===== src/rtl/pc_redirect_ctrl.sv =====
// Fetch PC sequencer: sequential advance, stall hold, and prioritised
// csr/trap/branch redirects with a pending slot and a counted flush.
module pc_redirect_ctrl #(
  parameter logic [63:0] RESET_PC     = 64'h0,
  parameter int unsigned FLUSH_CYCLES = 2
) (
  input  logic        clk,
  input  logic        rst_n,
  input  logic        if_ready,
  input  logic        stall,
  input  logic        csr_req,
  input  logic [63:0] csr_target,
  input  logic        trap_req,
  input  logic [63:0] trap_target,
  input  logic        br_req,
  input  logic [63:0] br_target,
  output logic [63:0] pc,
  output logic        pc_valid,
  output logic        flush,
  output logic        redirect,
  output logic [1:0]  redirect_src,
  output logic        busy,
  output logic [15:0] redirect_cnt
);

  typedef enum logic [1:0] {RUN, HOLD, FLUSH} state_t;

  typedef struct packed {
    logic [1:0]  src;
    logic [63:0] tgt;
  } redir_t;

  localparam logic [1:0] SRC_SEQ  = 2'b00;
  localparam logic [1:0] SRC_CSR  = 2'b01;
  localparam logic [1:0] SRC_TRAP = 2'b10;
  localparam logic [1:0] SRC_BR   = 2'b11;
  localparam logic [3:0] FLUSH_LOAD = 4'(FLUSH_CYCLES - 1);

  // Higher rank wins; SRC_SEQ ranks below everything so an empty slot is replaceable.
  function automatic logic [1:0] rank(input logic [1:0] src);
    case (src)
      SRC_CSR:  rank = 2'd3;
      SRC_TRAP: rank = 2'd2;
      SRC_BR:   rank = 2'd1;
      default:  rank = 2'd0;
    endcase
  endfunction

  state_t     state;
  redir_t     pend;
  logic [3:0] flush_cnt;

  redir_t req;
  logic   req_vld;
  logic   replace;
  logic   take_vld;
  redir_t take;

  // Branches seen during FLUSH belong to squashed instructions and are masked.
  always_comb begin
    req     = '0;
    req_vld = 1'b0;
    if (csr_req) begin
      req_vld = 1'b1;
      req.src = SRC_CSR;
      req.tgt = csr_target & ~64'd1;
    end else if (trap_req) begin
      req_vld = 1'b1;
      req.src = SRC_TRAP;
      req.tgt = trap_target & ~64'd1;
    end else if (br_req && state != FLUSH) begin
      req_vld = 1'b1;
      req.src = SRC_BR;
      req.tgt = br_target & ~64'd1;
    end
  end

  always_comb begin
    replace  = (state == HOLD) && req_vld && (rank(req.src) > rank(pend.src));
    take_vld = if_ready && ((state == HOLD) || req_vld);
    take     = ((state == HOLD) && !replace) ? pend : req;
  end

  always_ff @(posedge clk or negedge rst_n) begin
    if (!rst_n) begin
      state        <= RUN;
      pc           <= RESET_PC;
      pc_valid     <= 1'b0;
      flush        <= 1'b0;
      redirect     <= 1'b0;
      redirect_src <= SRC_SEQ;
      busy         <= 1'b0;
      redirect_cnt <= '0;
      flush_cnt    <= '0;
      pend         <= '0;
    end else begin
      redirect <= 1'b0;
      if (take_vld) begin
        pc           <= take.tgt;
        redirect_src <= take.src;
        redirect     <= 1'b1;
        flush        <= 1'b1;
        flush_cnt    <= FLUSH_LOAD;
        pc_valid     <= 1'b1;
        busy         <= 1'b0;
        state        <= FLUSH;
        pend         <= '0;
        if (redirect_cnt != 16'hFFFF)
          redirect_cnt <= redirect_cnt + 16'd1;
      end else if (state == HOLD) begin
        if (replace)
          pend <= req;
      end else if (req_vld) begin
        pend     <= req;
        state    <= HOLD;
        pc_valid <= 1'b0;
        busy     <= 1'b1;
        flush    <= 1'b0;
      end else begin
        pc_valid <= 1'b1;
        // The reset PC is only presented once pc_valid is up, so it is not skipped.
        if (if_ready && !stall && pc_valid) begin
          pc           <= pc + 64'd4;
          redirect_src <= SRC_SEQ;
        end
        if (state == FLUSH) begin
          if (flush_cnt == 4'd0) begin
            state <= RUN;
            flush <= 1'b0;
          end else begin
            flush_cnt <= flush_cnt - 4'd1;
          end
        end
      end
    end
  end

endmodule

===== config.mk =====
export PLATFORM = asap7
export DESIGN_NAME = pc_redirect_ctrl
export DESIGN_NICKNAME = d
export VERILOG_FILES = /design/src/rtl/pc_redirect_ctrl.sv
export SDC_FILE = /design/constraint.sdc
export NUM_CORES = 1
export LEC_CHECK = 0
export ABC_AREA = 1
export BUFFER_PORTS_ARGS = -buffer_cell BUFx2_ASAP7_75t_R
export CORE_MARGIN = 1
export CORE_UTILIZATION = 58
export CORNER = WC
export DETAILED_ROUTE_END_ITERATION = 6
export PLACE_DENSITY = 0.8
export SETUP_SLACK_MARGIN = 5.0
export SLEW_MARGIN = 15
export SYNTH_ARGS = -nofsm -noshare
export SYNTH_HDL_FRONTEND = slang
export SYNTH_SLANG_ARGS = --single-unit
export TNS_END_PERCENT = 1

===== constraint.sdc =====
# times in ps, capacitances in fF
create_clock -name clk -period 700 [get_ports clk]
set_clock_uncertainty 5 [all_clocks]
set_input_delay 0 -clock clk [delete_from_list [all_inputs] [get_ports clk]]
set_output_delay 0 -clock clk [all_outputs]
set_load 1 [all_outputs]

# Yosys cells after proc, flatten, opt, wreduce, memory -nomap -nowiden
# Cells that the tools add are included.
dict set report word_totals {
  reg_bits 158
  inputBits 199
  output_inout_bits 86
}
dict set report classes {
  addsub 3
  magnitude_cmp 1
  n_eq_ne 14
  muxes 43
  n_reduce_logical 23
}
# cell count
set op_table {}
lappend op_table {{$mux W66} 8}
lappend op_table {{$mux W64} 4}
lappend op_table {{$add A64 B3 Y64 const B} 1}
lappend op_table {{$mux W4} 5}
lappend op_table {{$mux W2} 9}
lappend op_table {{$add A16 B1 Y16 const B} 1}
lappend op_table {{$ne A16 B16 Y1 const B} 1}
lappend op_table {{$mux W1} 15}
lappend op_table {{$pmux W2 S3} 2}
lappend op_table {{$eq A2 B2 Y1 const B} 5}
lappend op_table {{$reduce_bool A3 Y1} 3}
lappend op_table {{$logic_and A1 B1 Y1} 7}
lappend op_table {{$eq A2 B1 Y1 const B} 3}
lappend op_table {{$ne A2 B2 Y1 const B} 3}
lappend op_table {{$reduce_and A2 Y1} 3}
lappend op_table {{$reduce_and A3 Y1} 2}
lappend op_table {{$reduce_bool A2 Y1} 3}
lappend op_table {{$logic_not A4 Y1} 1}
lappend op_table {{$reduce_and A4 Y1} 1}
lappend op_table {{$sub A4 B1 Y4 const B} 1}
lappend op_table {{$ne A3 B3 Y1 const B} 1}
lappend op_table {{$gt A2 B2 Y1} 1}
lappend op_table {{$logic_not A1 Y1} 2}
lappend op_table {{$ne A2 B1 Y1 const B} 1}
lappend op_table {{$logic_or A1 B1 Y1} 1}

# Depth between registers and ports, before layout
# Gate-level depths: netlist (run 1).
dict set report logic_depth {
  ltp_word 13
  depth_mapped 12
  depth_no_buf 11
}

# Least setup slack after synthesis (run 1)
# OpenSTA, ideal clock, no wires.
dict set report synth_timing {
  kind {register to register}
  startpoint {register state[0]}
  endpoint {register pc[11]}
  setup_ps 36.9
  arrival_ps 473.9
  required_ps 658.1
  slack_ps 184.3
  stages_incl_launch_ff 12
  path_buffers 2
  period_less_slack_ps 515.7
  path_cell_list {DFFASRHQNx1 > INVx2 > OAI21x1 > OAI21x1 > NOR2x1 > OAI21x1 > INVx2 > BUFx4f > BUFx3 > NAND2x1 > AOI21x1 > AOI21x1}
}
dict set report synth_between {
  elab_chain_cells 13
  elab_cells_between_ends 26
  classes_between {order compare: 1; eq/ne: 7; mux: 9; reduce/logical: 9}
}
# item line_no
set synth_lines {}
lappend synth_lines {{start, declared} 49} ;# state_t state;
lappend synth_lines {{start signal, assigned} 86} ;# state <= RUN;
lappend synth_lines {{start signal, assigned} 106} ;# state <= FLUSH;
lappend synth_lines {{start signal, assigned} 115} ;# state <= HOLD;
lappend synth_lines {{$ne A2 B2 Y1} 71} ;# end else if (br_req && state != FLUSH) begin
lappend synth_lines {{$logic_and A1 B1 Y1} 71}
lappend synth_lines {{$mux W66} 71}
lappend synth_lines {{$mux W66} 67} ;# end else if (trap_req) begin
lappend synth_lines {{$mux W66} 63} ;# if (csr_req) begin
lappend synth_lines {{$eq A2 B2 Y1 or $eq A2 B1 Y1 (tied branches)} 41} ;# case (src)
lappend synth_lines {{$pmux W2 S3} 41}
lappend synth_lines {{$gt A2 B2 Y1} 79} ;# replace = (state == HOLD) && req_vld && (rank(req.src) > rank(pend.src));
lappend synth_lines {{$logic_and A1 B1 Y1} 79}
lappend synth_lines {{$logic_not A1 Y1} 81} ;# take = ((state == HOLD) && !replace) ? pend : req;
lappend synth_lines {{$logic_and A1 B1 Y1} 81}
lappend synth_lines {{$mux W66} 81}
lappend synth_lines {{$mux W64} 98} ;# if (take_vld) begin
lappend synth_lines {{end signal, assigned} 99} ;# pc <= take.tgt;
lappend synth_lines {{end signal, assigned} 123} ;# pc <= pc + 64'd4;
lappend synth_lines {{end, declared} 17} ;# output logic [63:0] pc,
# Parallel ways exist; a longest one is shown, timed or not.
# A chain may end at the register's enable or synchronous reset.

# Worst setup path after layout (run 1)
dict set report layout_timing {
  startpoint {register state[0]}
  endpoint {register pend[6] (netlist bit)}
}
dict set report layout_between {
  elab_chain_cells 11
  elab_cells_between_ends 25
  classes_between {order compare: 1; eq/ne: 6; mux: 11; reduce/logical: 7}
}
# item line_no
set layout_lines {}
lappend layout_lines {{$ne A2 B2 Y1} 71}
lappend layout_lines {{$logic_and A1 B1 Y1} 71}
lappend layout_lines {{$mux W66} 71}
lappend layout_lines {{$mux W66} 67}
lappend layout_lines {{$mux W66} 63}
lappend layout_lines {{$eq A2 B2 Y1 or $eq A2 B1 Y1 (tied branches)} 41}
lappend layout_lines {{$pmux W2 S3} 41}
lappend layout_lines {{$gt A2 B2 Y1} 79}
lappend layout_lines {{$logic_and A1 B1 Y1} 79}
lappend layout_lines {{$ne A3 B3 Y1 (no line)} n/a}
lappend layout_lines {{$reduce_and A2 Y1 (no line)} n/a}
lappend layout_lines {{end signal, assigned} 112} ;# pend <= req;
lappend layout_lines {{end signal, assigned} 114} ;# pend <= req;
lappend layout_lines {{end, declared} 50} ;# redir_t pend;
# Parallel ways exist; a longest one is shown, timed or not. The select of a mux whose other input is x is not followed.

==> impl_metrics.py, run 1 <==
metrics = {
    "status": {
        "status": "completed",
    },
    "yosys": {
        "yosys.area.top_type_share_pct": 31.0,
        "ys_seq_area_share_pct": 31.0,
        "ys_ff_latch": 155,
        "synth_area_per_cell_um2": 0.125,
        "yosysWarnings": 1,
        "yosys.area.top_type": "DFFASRHQNx1",
        "synth_top_cells_by_area": "DFFASRHQNx1 (31%), AOI21x1 (17%), NAND2x1 (8.3%), NOR2x1 (6.1%), AND2x2 (4.6%)",
        "synthCells": 1509,
        "syn_area_um2": 189,
        "yosys.cell_types.count": 35,
    },
    "min_path": {
        "min_path_type": "primary input to flip-flop",
        "hold_depth": 8,
    },
    "power_and_ir_drop": {
        "vdd_drop_max_mv": 1.69,
        "p_per_area_nw_per_um2": 3360,
        "power.total_uw": 839,
        "p_leak_uw": 2.40,
    },
    "floorplan": {
        "boundaryPins": 285,
        "chipHeight_um": 20.1,
        "die_area_um2": 403,
        "start_util_pct": 58.9,
        "coreArea_um2": 321,
        "num_rows": 66,
        "die_w_um": 20.1,
    },
    "drt": {
        "drtPass1Iterations": 4,
        "totalWireLength_um": 5240,
        "drt_iter0_markers": 382,
        "drc": 0,
        "via_per_inst": 6.98,
        "num_vias": 17058,
        "ant_nets": 0,
        "wire_per_inst_um": 2.14,
    },
    "finish": {
        "final_nets": 2500,
        "syn_to_final_growth_pct": 32.0,
        "post-route-util_pct": 77.7,
        "antenna_cells": 0,
        "drive_above_1_share_pct": 40.3,
        "final_cell_mix": "BUFx2 (701), AOI21x1 (273), NAND2x1 (179), INVx1 (177)",
        "final_common_cell": "BUFx2",
    },
    "timing": {
        "worstMarginPinSlew_ps": 245,
        "slew_headroom_pct": 23.5,
        "finalCritPeriodShare_pct": 95.1,
        "rsz0062_at_grt": "no",
        "fmax_mhz": 1500,
        "timing.setup.tns_ps": 0,
        "slew_violations": 0,
        "finalSetupViolCount": 0,
        "hold_viol": 0,
        "period_minus_slack_ps": 666,
    },
    "place": {
        "gp_congestion": 0.579,
        "hpwl_um": 3360,
        "port_buffers": 280,
    },
    "setup_path": {
        "critical_path.top_delay_family": "buffers and inverters",
        "worstPathCellList": "INVx2, OAI21x1, NAND2x1, NOR2x1, INVx1, NAND2x1, BUFx8, BUFx10, AOI21x1, BUFx2, AOI21x1, BUFx2",
        "criticalPathCategory": "flip-flop to flip-flop",
        "crit_cells": 12,
        "path_buf_inv": 6,
        "crit_path_end_kind": "flip-flop",
        "setup.worst_path.start_class": "flip-flop",
        "r2r_cells": 12,
        "cp.arrival_ps": 754,
        "crit_slowest_cell": "DFFASRHQNx1",
        "cp_max_fo": 31,
        "max_stage_delay_ps": 105,
        "cp_data_required_time_ps": 788,
    },
    "clocking": {
        "clk_pin_slew_worst_paths_ps": 25,
        "cts_tree": "done",
        "clock_latency_ps": 129,
        "cts_root_buf": "BUFx4",
        "clk_path_buf_depth": 2,
        "h-tree-depth": 4,
        "numCtsBuffers": 17,
        "clock_sinks": 155,
    },
    "global_route": {
        "grt_usage_pct": 15.7,
        "grt-ovfl-total": 0,
        "first_global_vias": 16173,
        "grt_pass1_wl_um": 8160,
        "grt_max_degree": 79,
    },
    "run": {
        "drv_cap": 0,
    },
}
## what timing repair did
item,4_1_cts,5_1_grt
hold endpoints to repair,214,3
endpoints found under the setup margin,0,27
hold buffers,407,4
setup buffers,0,2
## power breakdown
part | internal [µW] | switching (µW)
clock network | 95.3 | 81.6
registers | 228 | 52.3
logic | 180 | 199
total | 504 | 333
## routing by layer
layer | wire length [µm] | GRT usage (%) | vias to the layer above
M6 | 3 | 0 | 0
M1 | - | - | 6383
M5 | 271 | 5.37 | 4
M3 | 2610 | 32.0 | 1390
M4 | 745 | 4.98 | 242
M2 | 1610 | 34.4 | 9039
M7 | 0 | 0 | -
## per-stage QoR
step                      std cells  cell area (µm²)  worst slack [ps]  hold slack, ps
after floorplan                1663              196               184           -33.2
after detailed placement       1998              214              74.9            27.4
after global placement         1998              214              83.9            30.4
final                          2445              250              34.2            2.13
after CTS                      2436              248              26.2           -5.39
after global routing           2445              250              15.1           0.210
## state kept, by name, summed over array words and instances, names as in the netlist
signal	count
flush	1
redirect	1
state	1
redirect_cnt	16
busy	1
flush_cnt	4
redirect_src	2
pc_valid	1
pc	63
pend	65
## path summary, 6_finish.rpt
path | from | end | slack [ps]
min | br_target[42] | pc[42] | 2
min reg2reg | redirect_src[0] | redirect_src[0] | 78
max | state[0] | pend[6] | 34
max reg2reg | state[0] | pend[6] | 34
max in group asynchronous | rst_n | pend[14] | 591
min in group asynchronous | rst_n | redirect_cnt[4] | 2
## worst register-to-register path: stages (launching register included)
cell and delay [ps]:
DFFASRHQNx1 105, INVx2 22, OAI21x1 43, NAND2x1 32, NOR2x1 39, INVx1 52, NAND2x1 51, BUFx8 72
BUFx10 82, AOI21x1 32, BUFx2 43, AOI21x1 19, BUFx2 37
## cell type report
class                           count  area [µm²]
Multi-Input combinational cell   1066         113
Fill cell                        1466        71.6
Sequential cell                   155        58.8
Timing Repair Buffer              721        54.3
Inverter                          184        8.19
Tie cell                          156        6.82
Clock buffer                       21        3.92
Tap cell                          132        3.85
Clock inverter                     10       0.802
## Yosys cell counts (all sizes together)
master	instances
OR5	1
NAND2	179
INV	184
AND2	100
TIEHI	1
TIELO	1
AO21	80
OAI21	74
AOI22	47
AND3	26
OA31	1
BUF	102
AOI21	273
NAND3	19
NOR3	18
OR2	2
AND4	5
NOR2	140
OR3	13
XOR2	24
OAI22	1
OA21	36
DFFASRHQN	155
OA211	1
OR4	2
AOI211	3
AO22	18
AO32	3
## kinds of logic after synthesis
| group | after synthesis | synth area share, % |
|---|---|---|
| buffers and inverters | 286 | 9.12 |
| xor gates and xnor gates | 24 | 2.03 |
| DFF | 155 | 31.0 |
| and+or+nand+nor | 505 | 25.2 |
| other | 2 | 0.0462 |
| AOI/OAI and AO/OA | 537 | 32.6 |
(Power assumes the default switching activity.)
==> run 2: changes to the inputs <==
PLACE_DENSITY = not set   (was 0.8)
PLACE_DENSITY_LB_ADDON = 0.2   (was not set)
==> run 2 against run 1 <==
Against the previous run: the flow now finishes with violations (hold timing); critical path type unchanged; die area is the same; combinational power is essentially flat; largest power group unchanged; first-iteration DRC count shrank 5.8%; non-clock buffer count shrank 3; sequential cell count is the same; wire length grew 0.38%; power grew 1.8%; final cell count is essentially flat; register-to-register slack lost 7 ps; critical path depth shrank 1; global-route usage grew 0.20 points.
==> impl_metrics.py, run 2 (synthesis gave the netlist of run 1 again) <==
metrics = {
    "status": {
        "status": "finished, violations left",
        "violations": "hold timing",
    },
    "finish": {
        "final_cell_mix": "BUFx2 (698), AOI21x1 (273), NAND2x1 (179), INVx1 (177)",
        "largest_reg_flops": 65,
        "antenna_cells": 0,
        "drive_above_1_share_pct": 40.2,
        "syn_to_final_growth_pct": 32.2,
        "final_common_cell": "BUFx2",
        "top_register": "pend",
        "final_nets": 2497,
        "fillers": 1502,
        "top_regs": "pend (65), pc (63), redirect_cnt (16)",
    },
    "global_route": {
        "grt_pass1_wl_um": 8280,
        "grt_usage_pct": 15.9,
        "grt_max_degree": 80,
        "grt-ovfl-total": 0,
        "first_global_vias": 16109,
    },
    "place": {
        "gp_congestion": 0.589,
        "port_buffers": 280,
        "hpwl_um": 3440,
    },
    "setup_path": {
        "worstPathCellList": "INVx2, OAI21x1, NAND2x1, NOR2x1, INVx1, NAND2x1, BUFx6f, AOI21x1, BUFx2, AOI21x1, BUFx2",
        "max_stage_delay_ps": 117,
        "reg2reg_to": "pend[28]",
        "cp-endpoint": "pend[28]",
        "startpoint": "state[0]",
        "cp.arrival_ps": 765,
        "cp_data_required_time_ps": 792,
        "r2r_cells": 11,
        "r2r_slack_ps": 27,
        "cp_max_fo": 55,
        "path_buf_inv": 5,
        "crit_slowest_cell": "DFFASRHQNx1",
        "r2r-start": "state[0]",
        "criticalPathCategory": "flip-flop to flip-flop",
        "crit_cells": 11,
        "setup.worst_path.start_class": "flip-flop",
        "critical_path.top_delay_family": "buffers and inverters",
        "crit_path_end_kind": "flip-flop",
    },
    "timing": {
        "timing.setup.tns_ps": 0,
        "worstMarginPinSlew_ps": 258,
        "hold_viol": 2,
        "rsz0062_at_grt": "yes",
        "worst_hold_slack_ps": -0.412,
        "finalCritPeriodShare_pct": 96.2,
        "slew_violations": 0,
        "finalSetupViolCount": 0,
        "fmax_mhz": 1490,
        "period_minus_slack_ps": 673,
        "slew_headroom_pct": 19.5,
    },
    "drt": {
        "num_vias": 17173,
        "totalWireLength_um": 5260,
        "drc": 0,
        "via_per_inst": 7.03,
        "drt_iter0_markers": 360,
        "wire_per_inst_um": 2.15,
        "drtPass1Iterations": 4,
        "ant_nets": 0,
    },
    "clocking": {
        "numCtsBuffers": 17,
        "clk_pin_slew_worst_paths_ps": 25,
        "clock_latency_ps": 129,
        "h-tree-depth": 4,
        "clk_path_buf_depth": 2,
        "cts_root_buf": "BUFx4",
        "cts_tree": "done",
        "clock_sinks": 155,
    },
    "floorplan": {
        "die_area_um2": 403,
        "die_w_um": 20.1,
        "start_util_pct": 58.9,
        "boundaryPins": 285,
        "num_rows": 66,
        "chipHeight_um": 20.1,
        "coreArea_um2": 321,
    },
    "power_and_ir_drop": {
        "p_per_area_nw_per_um2": 3410,
        "p_leak_uw": 2.40,
        "vdd_drop_max_mv": 1.69,
    },
    "run": {
        "drv_cap": 0,
    },
    "min_path": {
        "min_path_type": "primary input to asynchronous set/reset pin",
    },
}
[run 2: changes by cell type in the layout (fill, tap and decap cells not counted)]
| cell | change |
|---|---|
| BUFx3 | -5 |
| BUFx5 | +5 |
| BUFx6f | +2 |
| BUFx12 | -1 |
| BUFx2 | -3 |
| BUFx10 | -3 |
| INVx3 | -4 |
| INVx5 | +3 |
| BUFx8 | +3 |
| CKINVDCx5p33 | +2 |
| INVx4 | -1 |
[run 2: report_power, final]
group          total (µW)  internal, µW  switching [µW]  leakage (µW)
registers             282           228            53.3         0.367
logic                 381           180             199          1.93
clock network         192           105            86.8         0.103
total                 854           513             339          2.40
[run 2: worst min-delay path, delay by kind of cell]
kind / cells / cell delay, ps
buffers and inverters: 5 / 184
[run 2: worst min-delay path by stage]
stage                       endpoint  slack (ps)
floorplan                       busy         -33
global placement            pend[53]          23
detailed placement          pend[54]          23
CTS                           pc[26]          -4
global route                  pc[58]           1
finish              redirect_cnt[15]        -0.4
[run 2: timing repair]
| item | 4_1_cts | 5_1_grt |
|---|---|---|
| setup endpoints to repair | 0 | 21 |
| setup buffers | 0 | 0 |
| hold buffers | 408 | 5 |
| endpoints found under the hold margin | 201 | 3 |
[run 2: area by class of cell]
type / instances / area, µm² / share of cell area, %
multi-input combinational: 1066 / 113 / 45.2
sequential: 155 / 58.8 / 23.5
timing repair buffer: 718 / 53.9 / 21.5
inverter: 184 / 8.19 / 3.27
tie: 156 / 6.82 / 2.73
clock buffer: 22 / 4.27 / 1.71
tap: 132 / 3.85 / 1.54
clock inverter: 10 / 1.37 / 0.548
[run 2: through the flow]
step	util, %	power (µW)	cells	setup slack, ps	area (µm²)
after floorplan	-	532	1663	184	196
after global placement	66.6	600	1997	97.1	214
after detailed placement	66.6	606	1997	90.6	214
after CTS	77.6	844	2437	38.3	249
after global routing	77.9	881	2443	2.75	250
final	77.9	854	2443	26.7	250
[run 2: metal layers]
metal,vias to the layer above,routed length [µm],global-route usage [%]
M5,0,180,3.57
M7,-,0,0
M6,0,0,0
M3,1496,2590,31.9
M1,6378,-,-
M2,9106,1660,36.0
M4,193,841,6.33
==> run 3: changes to the inputs <==
CELL_PAD_IN_SITES_DETAIL_PLACEMENT = 0   (was not set)
CELL_PAD_IN_SITES_GLOBAL_PLACEMENT = 1   (was not set)
CORE_UTILIZATION = 45   (was 58)
==> run 3 against run 2 <==
Against the previous run: the run now ends clean; via count fell by 2.7%; hold slack gained 0.63 ps; non-clock buffer count increased by 24; global-route usage decreased by 3.5 points; die area grew 26%; combinational power about the same; clock power rose by 4%; setup slack got worse by 5.0 ps; sequential share of layout area is 0.23 points lower; sequential cell count is the same; critical path depth increased by 1; fmax decreased by 0.73%; critical endpoint is now pend[23].
==> impl_metrics.py, run 3 (synthesis gave the netlist of run 1 again) <==
metrics = {
    "status": {
        "status": "completed",
    },
    "finish": {
        "antenna_cells": 0,
        "final_common_cell": "BUFx2",
        "top_regs": "pend (65), pc (63), redirect_cnt (16)",
        "drive_above_1_share_pct": 40.9,
        "syn_to_final_growth_pct": 33.6,
        "finalInstanceArea_um2": 253,
        "final_nets": 2521,
        "top_register": "pend",
        "largest_reg_flops": 65,
        "final_cell_mix": "BUFx2 (716), AOI21x1 (273), NAND2x1 (179), INVx1 (176)",
        "fillers": 2341,
    },
    "place": {
        "gp_congestion": 0.577,
        "port_buffers": 280,
        "hpwl_um": 3720,
        "placed_area_um2": 215,
    },
    "run": {
        "drv_cap": 0,
    },
    "setup_path": {
        "setup.worst_path.start_class": "flip-flop",
        "cp_max_fo": 34,
        "criticalPathCategory": "flip-flop to flip-flop",
        "crit_path_end_kind": "flip-flop",
        "cp_data_required_time_ps": 791,
        "cp.arrival_ps": 770,
    },
    "clocking": {
        "clk_path_buf_depth": 2,
        "h-tree-depth": 4,
        "cts_tree": "done",
        "clk_pin_slew_worst_paths_ps": 24,
        "cts_root_buf": "BUFx4",
        "clock_latency_ps": 130,
        "numCtsBuffers": 17,
        "clock_sinks": 155,
    },
    "timing": {
        "finalCritPeriodShare_pct": 96.9,
        "fmax_mhz": 1470,
        "finalSetupViolCount": 0,
        "hold_viol": 0,
        "slew_headroom_pct": 18.1,
        "worst_hold_slack_ps": 0.215,
        "rsz0062_at_grt": "yes",
        "slew_violations": 0,
        "worstMarginPinSlew_ps": 262,
        "period_minus_slack_ps": 678,
        "timing.setup.tns_ps": 0,
    },
    "global_route": {
        "grt-ovfl-total": 0,
        "first_global_vias": 15368,
        "grt_usage_pct": 12.4,
        "grt_pass1_wl_um": 8010,
        "grt_max_degree": 74,
    },
    "floorplan": {
        "boundaryPins": 285,
        "die_area_um2": 507,
        "num_rows": 75,
        "start_util_pct": 45.7,
        "chipHeight_um": 22.5,
        "die_w_um": 22.5,
        "coreArea_um2": 414,
    },
    "power_and_ir_drop": {
        "pwr-share-clk_pct": 23.2,
        "internal_power_uw": 526,
        "seq_power_share_pct": 32.6,
        "p_per_area_nw_per_um2": 3410,
        "p_switching_uw": 333,
        "p_leak_uw": 2.45,
        "vdd_drop_max_mv": 1.68,
        "sw_frac_of_total_pct": 38.6,
        "comb_power_share_pct": 44.2,
    },
    "min_path": {
        "min_path_type": "primary input to flip-flop",
    },
    "drt": {
        "via_per_inst": 6.72,
        "drc": 0,
        "drt_iter0_markers": 238,
        "num_vias": 16706,
        "totalWireLength_um": 5170,
        "ant_nets": 0,
        "drtPass1Iterations": 3,
        "wire_per_inst_um": 2.08,
    },
}
-- run 3: cell types whose count changed in the layout (fill, tap and decap cells not counted), sizes merged --
cell     previous run  this run
BUF               740       768
CKINVDC             2         0
INV               192       190
-- run 3: worst paths after layout --
kind                                  from         endpoint  slack [ps]  cells past startpoint
min in group asynchronous            rst_n     flush_cnt[1]          10                      6
setup / recovery                  state[0]         pend[23]          22                     12
hold reg to reg            redirect_cnt[3]  redirect_cnt[3]          83                      1
max in group asynchronous            rst_n           pc[38]         589                      6
setup reg to reg                  state[0]         pend[23]          22                     12
hold / removal               br_target[29]           pc[29]         0.2                      7
-- run 3: final cells by class --
cell class / count / area, µm² / area share (%)
Clock buffer: 26 / 4.96 / 1.96
Tap cell: 150 / 4.37 / 1.73
Inverter: 184 / 8.21 / 3.25
Multi-Input combinational cell: 1066 / 113 / 44.8
Sequential cell: 155 / 58.8 / 23.2
Timing Repair Buffer: 742 / 56.0 / 22.1
Tie cell: 156 / 6.82 / 2.70
Clock inverter: 6 / 0.554 / 0.219
-- run 3: power by group through the flow --
stage / logic [µW] / clock network [µW] / registers (µW)
6_report: 380 / 200 / 281
5_1_grt: 401 / 208 / 285
4_1_cts: 376 / 201 / 281
3_5_place_dp: 325 / 0 / 284
3_3_place_gp: 322 / 0 / 283
2_1_floorplan: 262 / 0 / 270
-- run 3: what timing repair did --
| action | CTS | global route |
|---|---|---|
| hold buffers | 413 | 16 |
| endpoints found under the setup margin | 0 | 30 |
| setup buffers | 0 | 0 |
| hold endpoints to repair | 206 | 10 |
-- run 3: critical path: stages, from the launching register on --
cell and delay, ps:
DFFASRHQNx1 117, INVx2 25, OAI21x1 45, NAND2x1 32, NOR2x1 42, INVx1 29
NAND2x1 49, BUFx6f 78, BUFx4f 80, AOI21x1 28, BUFx2 42, AOI21x1 17
BUFx2 35
-- run 3: metal layers --
layer	global-route usage, %	up-vias	wire, µm
M1	-	6426	-
M2	30.8	9107	2030
M3	23.2	975	2380
M4	3.72	198	557
M5	3.40	0	212
M6	0	0	0
M7	0	-	0
-- run 3: through the flow --
stage	utilization, %	total power [µW]	worst slack (ps)	cells
final	61.0	861	21.8	2485
after global placement	51.9	605	85.9	2022
after CTS	60.5	858	21.7	2467
after detailed placement	51.9	609	80.9	2022
after floorplan	-	532	184	1663
after global routing	61.0	894	0.464	2485
